## config.mk

```make
export PLATFORM = ihp-sg13g2
export DESIGN_NAME = udp_gmii_rx_framer
export DESIGN_NICKNAME = d
export VERILOG_FILES = /design/src/rtl/udp_gmii_rx_framer.sv
export SDC_FILE = /design/constraint.sdc
export NUM_CORES = 1
export LEC_CHECK = 0
export BUFFER_PORTS_ARGS = -buffer_cell sg13g2_buf_2
export CORE_ASPECT_RATIO = 0.7
export CORE_MARGIN = 17
export CORE_UTILIZATION = 41
export DETAILED_ROUTE_END_ITERATION = 7
export PLACE_DENSITY = 0.7
export SLEW_MARGIN = 20
export SYNTH_ARGS = -nofsm -noshare
export SYNTH_HDL_FRONTEND = slang
export SYNTH_SLANG_ARGS = --single-unit
```

## constraint.sdc

```tcl
create_clock -name clk -period 4.5 [get_ports clk]
set_clock_uncertainty 0.05 [all_clocks]
set_input_delay 0.9 -clock clk [delete_from_list [all_inputs] [get_ports clk]]
set_output_delay 0.9 -clock clk [all_outputs]
set_load 0.01 [all_outputs]
```

## src/rtl/udp_gmii_rx_framer.sv

```systemverilog
// GMII receive framer: removes preamble/SFD, forwards frame bytes with one cycle
// of latency and reports CRC, length and rx_er status on a one-cycle end-of-frame strobe.
module udp_gmii_rx_framer #(
  parameter int MIN_FRAME_LEN = 64,
  parameter int MAX_FRAME_LEN = 1518,
  parameter int MAX_PREAMBLE  = 7
) (
  input  logic        clk,
  input  logic        rst,
  input  logic [7:0]  gmii_rxd,
  input  logic        gmii_rx_dv,
  input  logic        gmii_rx_er,
  output logic [7:0]  out_data,
  output logic        out_valid,
  output logic        out_sof,
  output logic        out_eof,
  output logic        frame_good,
  output logic [10:0] frame_len
);

  localparam logic [1:0]  IDLE     = 2'd0;
  localparam logic [1:0]  PREAMBLE = 2'd1;
  localparam logic [1:0]  DATA     = 2'd2;
  localparam logic [1:0]  DROP     = 2'd3;

  localparam logic [31:0] CRC_INIT    = 32'hFFFF_FFFF;
  localparam logic [31:0] CRC_POLY    = 32'hEDB8_8320;
  localparam logic [31:0] CRC_RESIDUE = 32'hDEBB_20E3;
  localparam logic [10:0] LEN_MIN     = 11'(MIN_FRAME_LEN);
  localparam logic [10:0] LEN_MAX     = 11'(MAX_FRAME_LEN);
  localparam logic [10:0] LEN_SAT     = 11'd2047;
  localparam logic [7:0]  PRE_MAX     = 8'(MAX_PREAMBLE);
  localparam logic [7:0]  BYTE_PRE    = 8'h55;
  localparam logic [7:0]  BYTE_SFD    = 8'hD5;

  logic [1:0]  r_state;
  logic [7:0]  r_preCnt;
  logic [31:0] r_crc;
  logic [10:0] r_len;
  logic        r_err;
  logic        r_first;
  logic        r_dvPrev;
  logic [7:0]  r_outData;
  logic        r_outValid;
  logic        r_outSof;
  logic        r_outEof;
  logic        r_frameGood;

  logic [31:0] w_crcNext;
  logic        w_lenOk;

  function automatic logic [31:0] crcByte(input logic [31:0] crc, input logic [7:0] data);
    logic [31:0] c;
    c = crc ^ {24'h0, data};
    for (int i = 0; i < 8; i++) begin
      c = c[0] ? ((c >> 1) ^ CRC_POLY) : (c >> 1);
    end
    return c;
  endfunction

  assign w_crcNext = crcByte(r_crc, gmii_rxd);
  assign w_lenOk   = (r_len >= LEN_MIN) && (r_len <= LEN_MAX);

  // r_dvPrev resets high so a stream still running when reset releases is
  // never mistaken for a fresh preamble; only a rising rx_dv may start a frame.
  always_ff @(posedge clk or posedge rst) begin
    if (rst) begin
      r_state     <= IDLE;
      r_preCnt    <= 8'd0;
      r_crc       <= CRC_INIT;
      r_len       <= 11'd0;
      r_err       <= 1'b0;
      r_first     <= 1'b0;
      r_dvPrev    <= 1'b1;
      r_outData   <= 8'h00;
      r_outValid  <= 1'b0;
      r_outSof    <= 1'b0;
      r_outEof    <= 1'b0;
      r_frameGood <= 1'b0;
    end else begin
      r_dvPrev    <= gmii_rx_dv;
      r_outValid  <= 1'b0;
      r_outSof    <= 1'b0;
      r_outEof    <= 1'b0;
      r_frameGood <= 1'b0;
      case (r_state)
        IDLE: begin
          if (gmii_rx_dv) begin
            if (!r_dvPrev && !gmii_rx_er && gmii_rxd == BYTE_PRE) begin
              r_state  <= PREAMBLE;
              r_preCnt <= 8'd1;
            end else begin
              r_state <= DROP;
            end
          end
        end
        PREAMBLE: begin
          if (!gmii_rx_dv) begin
            r_state <= IDLE;
          end else if (gmii_rx_er) begin
            r_state <= DROP;
          end else if (gmii_rxd == BYTE_PRE) begin
            if (r_preCnt >= PRE_MAX) begin
              r_state <= DROP;
            end else begin
              r_preCnt <= r_preCnt + 8'd1;
            end
          end else if (gmii_rxd == BYTE_SFD) begin
            r_state <= DATA;
            r_crc   <= CRC_INIT;
            r_len   <= 11'd0;
            r_err   <= 1'b0;
            r_first <= 1'b1;
          end else begin
            r_state <= DROP;
          end
        end
        DATA: begin
          if (gmii_rx_dv) begin
            r_outData  <= gmii_rxd;
            r_outValid <= 1'b1;
            r_outSof   <= r_first;
            r_first    <= 1'b0;
            r_crc      <= w_crcNext;
            if (r_len != LEN_SAT) begin
              r_len <= r_len + 11'd1;
            end
            if (gmii_rx_er) begin
              r_err <= 1'b1;
            end
          end else begin
            r_outEof    <= 1'b1;
            r_frameGood <= (r_crc == CRC_RESIDUE) && !r_err && w_lenOk;
            r_state     <= IDLE;
          end
        end
        default: begin
          if (!gmii_rx_dv) begin
            r_state <= IDLE;
          end
        end
      endcase
    end
  end

  assign out_data   = r_outData;
  assign out_valid  = r_outValid;
  assign out_sof    = r_outSof;
  assign out_eof    = r_outEof;
  assign frame_good = r_frameGood;
  assign frame_len  = r_len;

endmodule

```

## ihp-sg13g2_excerpts/config.mk

```make
# Excerpt of ihp-sg13g2/config.mk
# A value set with ?= is a default, which the design's own settings replace.
export DONT_USE_CELLS += \
sg13g2_lgcp_1 \
sg13g2_sighold \
sg13g2_slgcp_1 \
sg13g2_dfrbp_2
export CORE_MARGIN ?= 17.5
export PLACE_DENSITY ?= 0.65
export MIN_ROUTING_LAYER    ?= Metal2
export MAX_ROUTING_LAYER    ?= Metal5
```

## ihp-sg13g2_excerpts/tech.lef

```lef
# Excerpt of ihp-sg13g2/lef/sg13g2_tech.lef
LAYER Metal1
  TYPE ROUTING ;
  DIRECTION HORIZONTAL ;
  PITCH 0.42 ;
  WIDTH 0.16 ;
END Metal1
LAYER Metal2
  TYPE ROUTING ;
  DIRECTION VERTICAL ;
  PITCH 0.48 ;
  WIDTH 0.20 ;
END Metal2
LAYER Metal3
  TYPE ROUTING ;
  DIRECTION HORIZONTAL ;
  PITCH 0.42 ;
  WIDTH 0.20 ;
END Metal3
LAYER Metal4
  TYPE ROUTING ;
  DIRECTION VERTICAL ;
  PITCH 0.48 ;
  WIDTH 0.20 ;
END Metal4
LAYER Metal5
  TYPE ROUTING ;
  DIRECTION HORIZONTAL ;
  PITCH 0.42 ;
  WIDTH 0.20 ;
END Metal5
# Excerpt of ihp-sg13g2/lef/sg13g2_stdcell.lef
SITE CoreSite
  CLASS CORE ;
  SIZE 0.48 BY 3.78 ;
END CoreSite
```

## ihp-sg13g2_excerpts/setRC.tcl

```tcl
# Excerpt of ihp-sg13g2/setRC.tcl
# kohm/um and pF/um, for estimates until the routed wires are extracted.
set_layer_rc -layer Metal2 -resistance 2.53519E-03 -capacitance 1.69121E-04
set_layer_rc -layer Metal3 -resistance 1.54329E-03 -capacitance 1.82832E-04
set_layer_rc -layer Metal4 -resistance 6.31424E-04 -capacitance 1.66454E-04
set_layer_rc -layer Metal5 -resistance 6.84051E-04 -capacitance 8.57431E-05
set_wire_rc -signal -resistance 2.07259E-03 -capacitance 1.73072E-04
set_wire_rc -clock -resistance 2.48603E-03 -capacitance 1.44812E-04
```

## ihp-sg13g2_excerpts/cells.lib

```liberty
/* Excerpt of the cell library that the flow read, with its values unchanged. It holds, for a
   selection of cell families, the type with the most total area after synthesis of the first run.
   It also covers part of the worst setup path after layout of the first run. Some of that path's
   arcs have their delay table, with only the index points near the path's slews and loads. Of an
   arc's conditions, only those that set its delay on the path are kept. Further tables are
   examples, with their first few index points only. Other cells, attributes and tables are omitted.
   */
/* ihp-sg13g2/lib/sg13g2_stdcell_typ_1p20V_25C.lib */
library (sg13g2_stdcell_typ_1p20V_25C) {
  delay_model : table_lookup;
  capacitive_load_unit (1,pf);
  leakage_power_unit : "1pW";
  time_unit : "1ns";
  voltage_unit : "1V";
  nom_temperature : 25;
  nom_voltage : 1.2;
  operating_conditions (sg13g2_stdcell_typ_1p20V_25C) {
    process : 1;
    temperature : 25;
    voltage : 1.2;
  }
  lu_table_template (TIMING_DELAY_7x7ds1) {
    variable_1 : input_net_transition;
    variable_2 : total_output_net_capacitance;
  }
  power_lut_template (passive_POWER_7x1ds1) {
    variable_1 : input_transition_time;
  }
  cell (sg13g2_a21o_1) {
    area : 12.7008;
    pin (X) {
      direction : "output";
      function : "((A1*A2)+B1)";
      max_capacitance : 0.3;
      timing () {
        related_pin : "A1";
        timing_sense : positive_unate;
        timing_type : combinational;
        when : "!B1";
        cell_rise (TIMING_DELAY_7x7ds1) {
          index_1 ("0.174, 0.3294, 0.6408");
          index_2 ("0.0234, 0.039");
          values ( \
            "0.214006, 0.258032", \
            "0.252822, 0.297045", \
            "0.310828, 0.354629" \
          );
        }
      }
    }
    pin (A1) {
      direction : "input";
      capacitance : 0.00271758;
    }
    pin (A2) {
      direction : "input";
      capacitance : 0.00280734;
    }
    pin (B1) {
      direction : "input";
      capacitance : 0.00263163;
    }
  }
  cell (sg13g2_buf_1) {
    area : 7.2576;
    pin (X) {
      direction : "output";
      function : "A";
      max_capacitance : 0.3;
      timing () {
        related_pin : "A";
        timing_sense : positive_unate;
        timing_type : combinational;
        cell_fall (TIMING_DELAY_7x7ds1) {
          index_1 ("0.0186, 0.0966, 0.174");
          index_2 ("0.0234, 0.039, 0.0648");
          values ( \
            "0.107891, 0.142774, 0.200168", \
            "0.142136, 0.177085, 0.234525", \
            "0.163464, 0.198522, 0.256115" \
          );
        }
      }
    }
    pin (A) {
      direction : "input";
      capacitance : 0.00226339;
    }
  }
  cell (sg13g2_dfrbpq_1) {
    area : 48.9888;
    cell_leakage_power : 510.516;
    pin (Q) {
      direction : "output";
      function : "IQ";
      max_capacitance : 0.3;
    }
    pin (CLK) {
      direction : "input";
      capacitance : 0.00276968;
      internal_power () {
        rise_power (passive_POWER_7x1ds1) {
          index_1 ("0.0186, 0.0966, 0.174");
          values ( \
            "0.0110468, 0.0106605, 0.0106869" \
          );
        }
      }
    }
    pin (D) {
      direction : "input";
      capacitance : 0.00141962;
    }
    pin (RESET_B) {
      direction : "input";
      capacitance : 0.00508666;
    }
    ff (IQ,IQN) {
      clear : "RESET_B'";
      clocked_on : "CLK";
      next_state : "D";
    }
  }
  cell (sg13g2_nand2_1) {
    area : 7.2576;
    cell_leakage_power : 81.2456;
    pin (Y) {
      direction : "output";
      function : "!(A*B)";
      max_capacitance : 0.3;
    }
    pin (A) {
      direction : "input";
      capacitance : 0.00288593;
    }
    pin (B) {
      direction : "input";
      capacitance : 0.00297812;
    }
  }
  cell (sg13g2_nand2b_1) {
    area : 9.072;
    pin (Y) {
      direction : "output";
      function : "!(!A_N*B)";
      max_capacitance : 0.3;
      timing () {
        related_pin : "A_N";
        timing_sense : positive_unate;
        timing_type : combinational;
        cell_fall (TIMING_DELAY_7x7ds1) {
          index_1 ("0.0186, 0.0966, 0.174");
          index_2 ("0.001, 0.0234");
          values ( \
            "0.0626503, 0.158686", \
            "0.0948581, 0.191487", \
            "0.11484, 0.211766" \
          );
        }
      }
    }
    pin (A_N) {
      direction : "input";
      capacitance : 0.00224218;
    }
    pin (B) {
      direction : "input";
      capacitance : 0.00302537;
    }
  }
  cell (sg13g2_nor4_1) {
    area : 10.8864;
    pin (Y) {
      direction : "output";
      function : "!(A+B+C+D)";
      max_capacitance : 0.3;
      timing () {
        related_pin : "B";
        timing_sense : negative_unate;
        timing_type : combinational;
        cell_rise (TIMING_DELAY_7x7ds1) {
          index_1 ("0.0186, 0.0966, 0.174");
          index_2 ("0.0234, 0.039, 0.0648");
          values ( \
            "0.377816, 0.561058, 0.863887", \
            "0.404107, 0.587948, 0.891238", \
            "0.425111, 0.609337, 0.912966" \
          );
        }
      }
    }
    pin (A) {
      direction : "input";
      capacitance : 0.00298675;
    }
    pin (B) {
      direction : "input";
      capacitance : 0.003003;
    }
    pin (C) {
      direction : "input";
      capacitance : 0.00297233;
    }
    pin (D) {
      direction : "input";
      capacitance : 0.00283259;
    }
  }
  cell (sg13g2_o21ai_1) {
    area : 9.072;
    cell_leakage_power : 126.64;
    pin (Y) {
      direction : "output";
      function : "!((A1+A2)*B1)";
      max_capacitance : 0.3;
    }
    pin (A1) {
      direction : "input";
      capacitance : 0.00337155;
    }
    pin (A2) {
      direction : "input";
      capacitance : 0.0033406;
    }
    pin (B1) {
      direction : "input";
      capacitance : 0.00320963;
    }
  }
  cell (sg13g2_xnor2_1) {
    area : 14.5152;
    cell_leakage_power : 194.767;
    pin (Y) {
      direction : "output";
      function : "!(A^B)";
      max_capacitance : 0.3;
    }
    pin (A) {
      direction : "input";
      capacitance : 0.00562179;
    }
    pin (B) {
      direction : "input";
      capacitance : 0.00508831;
    }
  }
}
```

# The excerpt's cells in the synthesized netlist of the first run
[synth_cell_usage]
columns = ["cell_type", "count", "area_um2"]
rows = [
  ["dfrbpq_1", 68, 3331.2],
  ["xnor2_1", 61, 885.4],
  ["o21ai_1", 32, 290.3],
  ["nand2_1", 31, 225.0],
  ["a21o_1", 8, 101.6],
  ["nor4_1", 9, 98.0],
  ["nand2b_1", 9, 81.6],
  ["buf_1", 11, 79.8],
  ["types not in the excerpt (17)", 122, 1250.0],
  ["all cells", 351, 6343.1],
]

# Cell delays on the worst setup path of the routed design of the first run
# Loads are pin plus wire capacitance. Wire resistance can move a delay away from a plain table lookup.
[layout_launch]
kind = "input to register"
input_arrival_ns = 0.9000
[layout_arcs]
columns = ["cell_type", "arc", "edge_in_out", "wire_delay_in_ns", "in_slew_ns", "fanout", "load_cap_pF", "arc_delay_ns", "t_out_ns"]
rows = [
  ["buf_2", "A -> X", "fall -> fall", 0.0000, 0.0001, 3, 0.0161, 0.0725, 0.9725],
  ["nand2b_1", "A_N -> Y", "fall -> fall", 0.0002, 0.0360, 1, 0.0074, 0.0971, 1.0698],
  ["nor4_1", "B -> Y", "fall -> rise", 0.0001, 0.0564, 6, 0.0278, 0.4417, 1.5116],
  ["a21o_1", "A1 -> X", "rise -> rise", 0.0006, 0.5023, 8, 0.0378, 0.3254, 1.8375],
  ["nand2_1", "B -> Y", "rise -> fall", 0.0007, 0.1635, 2, 0.0069, 0.1035, 1.9417],
  ["buf_1", "A -> X", "fall -> fall", 0.0000, 0.0650, 8, 0.0302, 0.1434, 2.0851],
  ["buf_1", "A -> X", "fall -> fall", 0.0001, 0.0995, 8, 0.0392, 0.1779, 2.2631],
  ["buf_1", "A -> X", "fall -> fall", 0.0009, 0.1266, 7, 0.0283, 0.1611, 2.4251],
  ["a21o_1", "A2 -> X", "fall -> fall", 0.0006, 0.0942, 1, 0.0042, 0.1402, 2.5659],
]
[layout_path_end]
arrival_time_ns = 2.5659
required_ns = 4.6275
path_slack_ns = 2.0616

==> results of run 1 <==
==> metal layers <==
metal   vias up  GRT usage  wire (µm)
Metal1     1377          -          -
Metal2     1237      0.152       5530
Metal3       57      0.124       6220
Metal4        2    0.00249        344
Metal5        -          0         17
==> area by class of cell <==
class                           instances  share of cell area
Multi-Input combinational cell        257               0.377
Sequential cell                        68               0.442
Inverter                               14              0.0101
Clock buffer                           17              0.0994
Timing Repair Buffer                   57              0.0631
Clock inverter                         12             0.00866
==> path summary, 6_finish.rpt <==
check,to,start,slack [ns],cells after the start
max in group asynchronous,out_data[3],rst,2.79,5
max reg2reg,r_crc[19],r_crc[2],2.60,6
min in group asynchronous,r_crc[10],rst,0.85,2
max,r_crc[0],gmii_rxd[5],2.06,9
min reg2reg,out_sof,r_first,0.23,1
min,out_sof,r_first,0.23,1
==> state kept, by name (all words and copies together), names as in the netlist, 2 cells and up <==
signal     cells
frame_len     11
r_crc         32
out_data       8
r_preCnt       8
r_state        2
==> kinds of logic (layout without fill, tap and decap cells) <==
group / after synthesis / count (layout) / share of synthesized area
AO/OA/AOI/OAI: 54 / 54 / 0.0824
XOR/XNOR: 75 / 75 / 0.172
buffers and inverters: 26 / 100 / 0.0269
flip-flops: 68 / 68 / 0.525
multiplexers: 9 / 9 / 0.0260
AND/OR/NAND/NOR: 119 / 119 / 0.168
==> report_power, final <==
part	total, mW	switching [mW]	internal (mW)
clock network	0.762	0.222	0.539
logic	0.863	0.472	0.391
registers	1.12	0.0900	1.03
total	2.75	0.784	1.96
==> worst reg2reg max path, stage by stage (launching register included) <==
cell      delay (ns)
dfrbpq_1        0.20
xnor2_1         0.41
xnor2_1         0.45
xor2_1          0.30
xor2_1          0.18
xnor2_1         0.09
o21ai_1         0.09
==> cells in the final DEF (no fill, tap or decap), types with 14 or more instances in the layout <==
cell type / count
buf_1: 23
buf_16: 16
buf_2: 34
dfrbpq_1: 68
inv_1: 26
nand2_1: 31
nor2_1: 25
o21ai_1: 32
xnor2_1: 61
xor2_1: 14
==> per-stage QoR <==
| step | util | cells |
|---|---|---|
| 2_1_floorplan | - | 351 |
| 3_3_place_gp | 0.444 | 396 |
| 3_5_place_dp | 0.444 | 396 |
| 4_1_cts | 0.498 | 425 |
| 5_1_grt | 0.498 | 425 |
| 6_report | 0.498 | 425 |
==> metrics.txt, run 1 <==
status=finished, violations left; failing checks=fanout limit; port bufs=34; max-fanout violation count=1; endpoints failing hold=0; setup ws final=approximately 2.1 ns; Gate Count Post-Synth=~350; filler cell count=between 800 and 900; fin area=around 7500 µm²; Buf/Inv on CP=4; die width=around 180 µm; hold_buf cts=0; critical path's top delay family=simple AND/OR/NAND/NOR gates; VDD IR max=approximately 22 mV; CTS Sinks=slightly below 70; critical path startpoint category=primary input; clock-pin slew of the registers on the worst-case setup and hold paths=about 0.030 ns; Yosys reg bits=just under 70; Netlist Area Pre-Place=roughly 6300 µm²; Vias=about 2700; Overall Power=around 2.7 mW; area leader, netlist=dfrbpq_1; main area contributors after synthesis=dfrbpq_1 53%, xnor2_1 14%, o21ai_1 4.6%, nand2_1 3.5%, xor2_1 3.2%; CP dominant cell by count=buf_1; CTS tree=built; most common cell in the netlist=dfrbpq_1; initial drt markers=about 170; Setup Buffers After CTS=0; Routed WL=about 12 mm; largest net degree at the start of global routing=17; CTS Buffer Depth=2; Rows=27; post-layout min period=2.44 ns; Register Area=3330 µm²; syn_area_per_cell=about 18 µm²; layout cell share with drive strength beyond 1=0.122; CP Class=in -> reg; pre-CTS WS=1.76 ns; Final ANT Viol Nets=0; starting density of the core=0.419; worst skew pair latency=approximately 0.29 ns; CP cell instances=buf_2 > nand2b_1 > nor4_1 > a21o_1 > nand2_1 > buf_1 > buf_1 > buf_1 > a21o_1; die area=about 25000 µm²; Vert. Die Dim=138 µm; fmax=around 400 MHz; Net Count, Synth=363; Crit path arrival time=~2.6 ns; synth cell count leaders=68 x dfrbpq_1, 61 x xnor2_1, 32 x o21ai_1, 31 x nand2_1, 25 x nor2_1; Area Growth Syn to Fin=18.9%; Slew headroom=0.762; grt total ovfl=0; post-synth top area share=0.525; GRT Util Overall=0.0687; crit share post-route=0.542; PwrDens=365 nW/µm²; first-pass GRT wire length=between 15 and 20 mm; Worst Hold Class=reg -> reg; Worst Max-Slew Pin Slew=about 0.60 ns; max cap viols=0; Placement Cell Area=about 6700 µm²; # DRC=0; YS warnings=1; Crit. End Element=flip-flop; Top Ports=35; Post-DP HPWL=a little over 9 mm; RSZ-0062 raised after global routing=false; multi-input logic area=between 2000 and 3000 µm²; DRT Pass-1 Iters=4; core area=around 15000 µm²; max-slew violation count=0; Root Driver=buf_8; worst hold slack=between 0.2 and 0.25 ns; Top FF cell, synth=dfrbpq_1; initial antenna violation count=0; register area share after synthesis=0.525; CP required=between 4 and 5 ns; Antenna diodes=0; Tapcells=0; CTS Buf Count=17; vias in the first global route=2867; post-CTS sizing=0; Nets=between 400 and 500; CP max-delay cell=nor4_1; crit path max fanout=8; setup-violating endpoint count in the final report=0; count of cell types in the netlist=25; routed length per placed instance=around 28 µm; H-Tree Level Count=4; leakage power=524 nW; GP Congestion=between 0.4 and 0.5; Sum Neg Setup Slack=0 ns; critical path's largest stage delay=0.44 ns; Vias per Instance=6.29
No activity file was read; power rests on OpenSTA's default activity.
==> run 2: changes to the inputs <==
==> constraint.sdc (replaced) <==
create_clock -name clk -period 2.5 [get_ports clk]
set_clock_uncertainty 0.05 [all_clocks]
set_input_delay 0.5 -clock clk [delete_from_list [all_inputs] [get_ports clk]]
set_output_delay 0.5 -clock clk [all_outputs]
set_load 0.01 [all_outputs]
==> run 2 against run 1 <==
The run still ends with fanout limit unresolved; first-iteration DRC count up 12%; clock-buffer cell count unchanged; sequential power up 80%; worst setup slack worse by 1.2 ns; worst hold slack worse by 0.0015 ns; sequential cell count unchanged; sequential share of layout area down 0.34 points; wire length down 2.8%; final cell count up 1.9%; largest cell class unchanged; clock power up 81%; via count down 0.41%; register-to-register slack worse by 1.7 ns.
==> metrics.txt, run 2 (synthesis gave the netlist of run 1 again) <==
routed length per placed instance=27.2 µm (was 28.5 µm); hold path start=r_first (unchanged); post-layout min period=between 1.5 and 2 ns; layout cell share with drive strength beyond 1=0.120 (was 0.122); Crit. End Element=flip-flop (unchanged); VDD IR max=13.1 mV (was 22.4 mV); fmax=596 MHz; CTS Buf Count=17 (unchanged); CP required=2.62 ns (was 4.63 ns); vias in the first global route=2825 (was 2867); Worst Max-Slew Pin Slew=0.312 ns (was 0.596 ns); crit path max fanout=7 (was 8); Nets=435 (was 427); max-fanout violation count=1 (unchanged); Final ANT Viol Nets=0 (unchanged); post-CTS sizing=0 (unchanged); GP Congestion=0.492 (was 0.476); Vias=2662 (was 2673); starting density of the core=0.419 (unchanged); max cap viols=0 (unchanged); setup-violating endpoint count in the final report=0 (unchanged); port bufs=34 (unchanged); Slew headroom=0.875 (was 0.762); core area=15100 µm² (unchanged); first-pass GRT wire length=18.6 mm (was 19.5 mm); Vert. Die Dim=138 µm (unchanged); reg2reg setup slack=0.91 ns (was 2.60 ns); # placed instances=404 (was 396); fin cells=433 (was 425); hold depth=1 (unchanged); Routed WL=11.8 mm (was 12.1 mm); CTS Sinks=68 (unchanged); CTS tree=built (unchanged); endpoints failing hold=0 (unchanged); leakage power=521 nW (was 524 nW); Largest Register=r_crc (unchanged); R2R Path End=r_crc[18] (was r_crc[19]); Area Growth Syn to Fin=19.8% (was 18.9%); Worst Hold Class=reg -> reg (unchanged); die width=183 µm (unchanged); initial drt markers=194 (was 173); max-slew violation count=0 (unchanged); reg2reg path depth=6 (unchanged); Rows=27 (unchanged); CP Class=in -> reg (unchanged); hold_buf cts=0 (unchanged); crit share post-route=0.671; Sum Neg Setup Slack=0 ns (unchanged); multi-input logic area=2840 µm² (unchanged); status=finished, violations left (unchanged); initial antenna violation count=0 (unchanged); Hold EP=out_sof (unchanged); Antenna diodes=0 (unchanged); largest net degree at the start of global routing=17 (unchanged); CTS Buffer Depth=2 (unchanged); most frequent cells in the layout=68 x dfrbpq_1, 61 x xnor2_1, 34 x buf_2 (unchanged); Register Area=3330 µm² (unchanged); H-Tree Level Count=4 (unchanged); Post-DP HPWL=9.00 mm (was 9.21 mm); Tapcells=0 (unchanged); commonest non-fill, non-tap cell in the layout=dfrbpq_1 (unchanged); failing checks=fanout limit (unchanged); Crit path arrival time=1.79 ns (was 2.57 ns); filler cell count=854 (was 859); Root Driver=buf_8 (unchanged); DRT Pass-1 Iters=4 (unchanged); Top Ports=35 (unchanged); Setup Buffers After CTS=0 (unchanged); Largest register FFs=32 (unchanged); FF-to-FF Start=r_crc[6] (was r_crc[2]); grt total ovfl=0 (unchanged); # DRC=0 (unchanged); Vias per Instance=6.15 (was 6.29); critical path startpoint category=primary input (unchanged); RSZ-0062 raised after global routing=false (unchanged); worst skew pair latency=0.29 ns (about the same); clock-pin slew of the registers on the worst-case setup and hold paths=0.03 ns (about the same); PwrDens=653 nW/µm² (was 365 nW/µm²); die area=25200 µm² (unchanged); GRT Util Overall=0.0650 (was 0.0687)
run 2: cell types whose count changed in the layout (fill, tap and decap cells not counted):
| cell | delta |
|---|---|
| buf_1 | +8 |
run 2: metal layers:
| layer | global-route usage | vias up | wire [µm] |
|---|---|---|---|
| Metal1 | - | 1393 | - |
| Metal2 | 0.137 | 1217 | 5480 |
| Metal3 | 0.124 | 48 | 6060 |
| Metal4 | 0 | 4 | 175 |
| Metal5 | 0 | - | 48 |
run 2: critical path, stage by stage:
cell	delay, ns
buf_2	0.07
nand2b_1	0.09
nor4_1	0.29
buf_1	0.18
and3_1	0.15
and2_1	0.18
nor2b_1	0.26
nor2_1	0.08
run 2: metrics by stage:
stage / hold WS [ns] / setup WS (ns) / utilization / total power, mW / instance area (µm²)
6_report: 0.224 / 0.823 / 0.502 / 4.96 / 7600
5_1_grt: 0.237 / 0.715 / 0.502 / 5.20 / 7600
4_1_cts: 0.226 / 0.823 / 0.502 / 4.97 / 7600
3_5_place_dp: 0.217 / 0.527 / 0.448 / 3.58 / 6780
3_3_place_gp: 0.214 / 0.549 / 0.448 / 3.57 / 6780
2_1_floorplan: 0.204 / 0.554 / - / 3.19 / 6340
run 2: how the worst max path moves through the flow:
stage,slack (ns),end,start,depth (start not counted)
5_1_grt,0.71,r_crc[27],gmii_rxd[5],8
4_1_cts,0.82,r_preCnt[4],gmii_rxd[5],8
2_1_floorplan,0.55,frame_good,rst,1
3_3_place_gp,0.55,r_crc[22],gmii_rxd[5],8
6_report,0.82,r_preCnt[4],gmii_rxd[5],8
3_5_place_dp,0.53,r_crc[31],gmii_rxd[5],8
run 2: cell type report:
class / count / area share
sequential: 68 / 0.439
multi-input combinational: 257 / 0.374
clock buffer: 17 / 0.0986
timing repair buffer: 65 / 0.0702
inverter: 14 / 0.0100
clock inverter: 12 / 0.00860
run 2: report_power, final:
group          internal [mW]  switching, mW
registers               1.86          0.160
logic                  0.723          0.840
clock network          0.970          0.405
total                   3.56           1.40
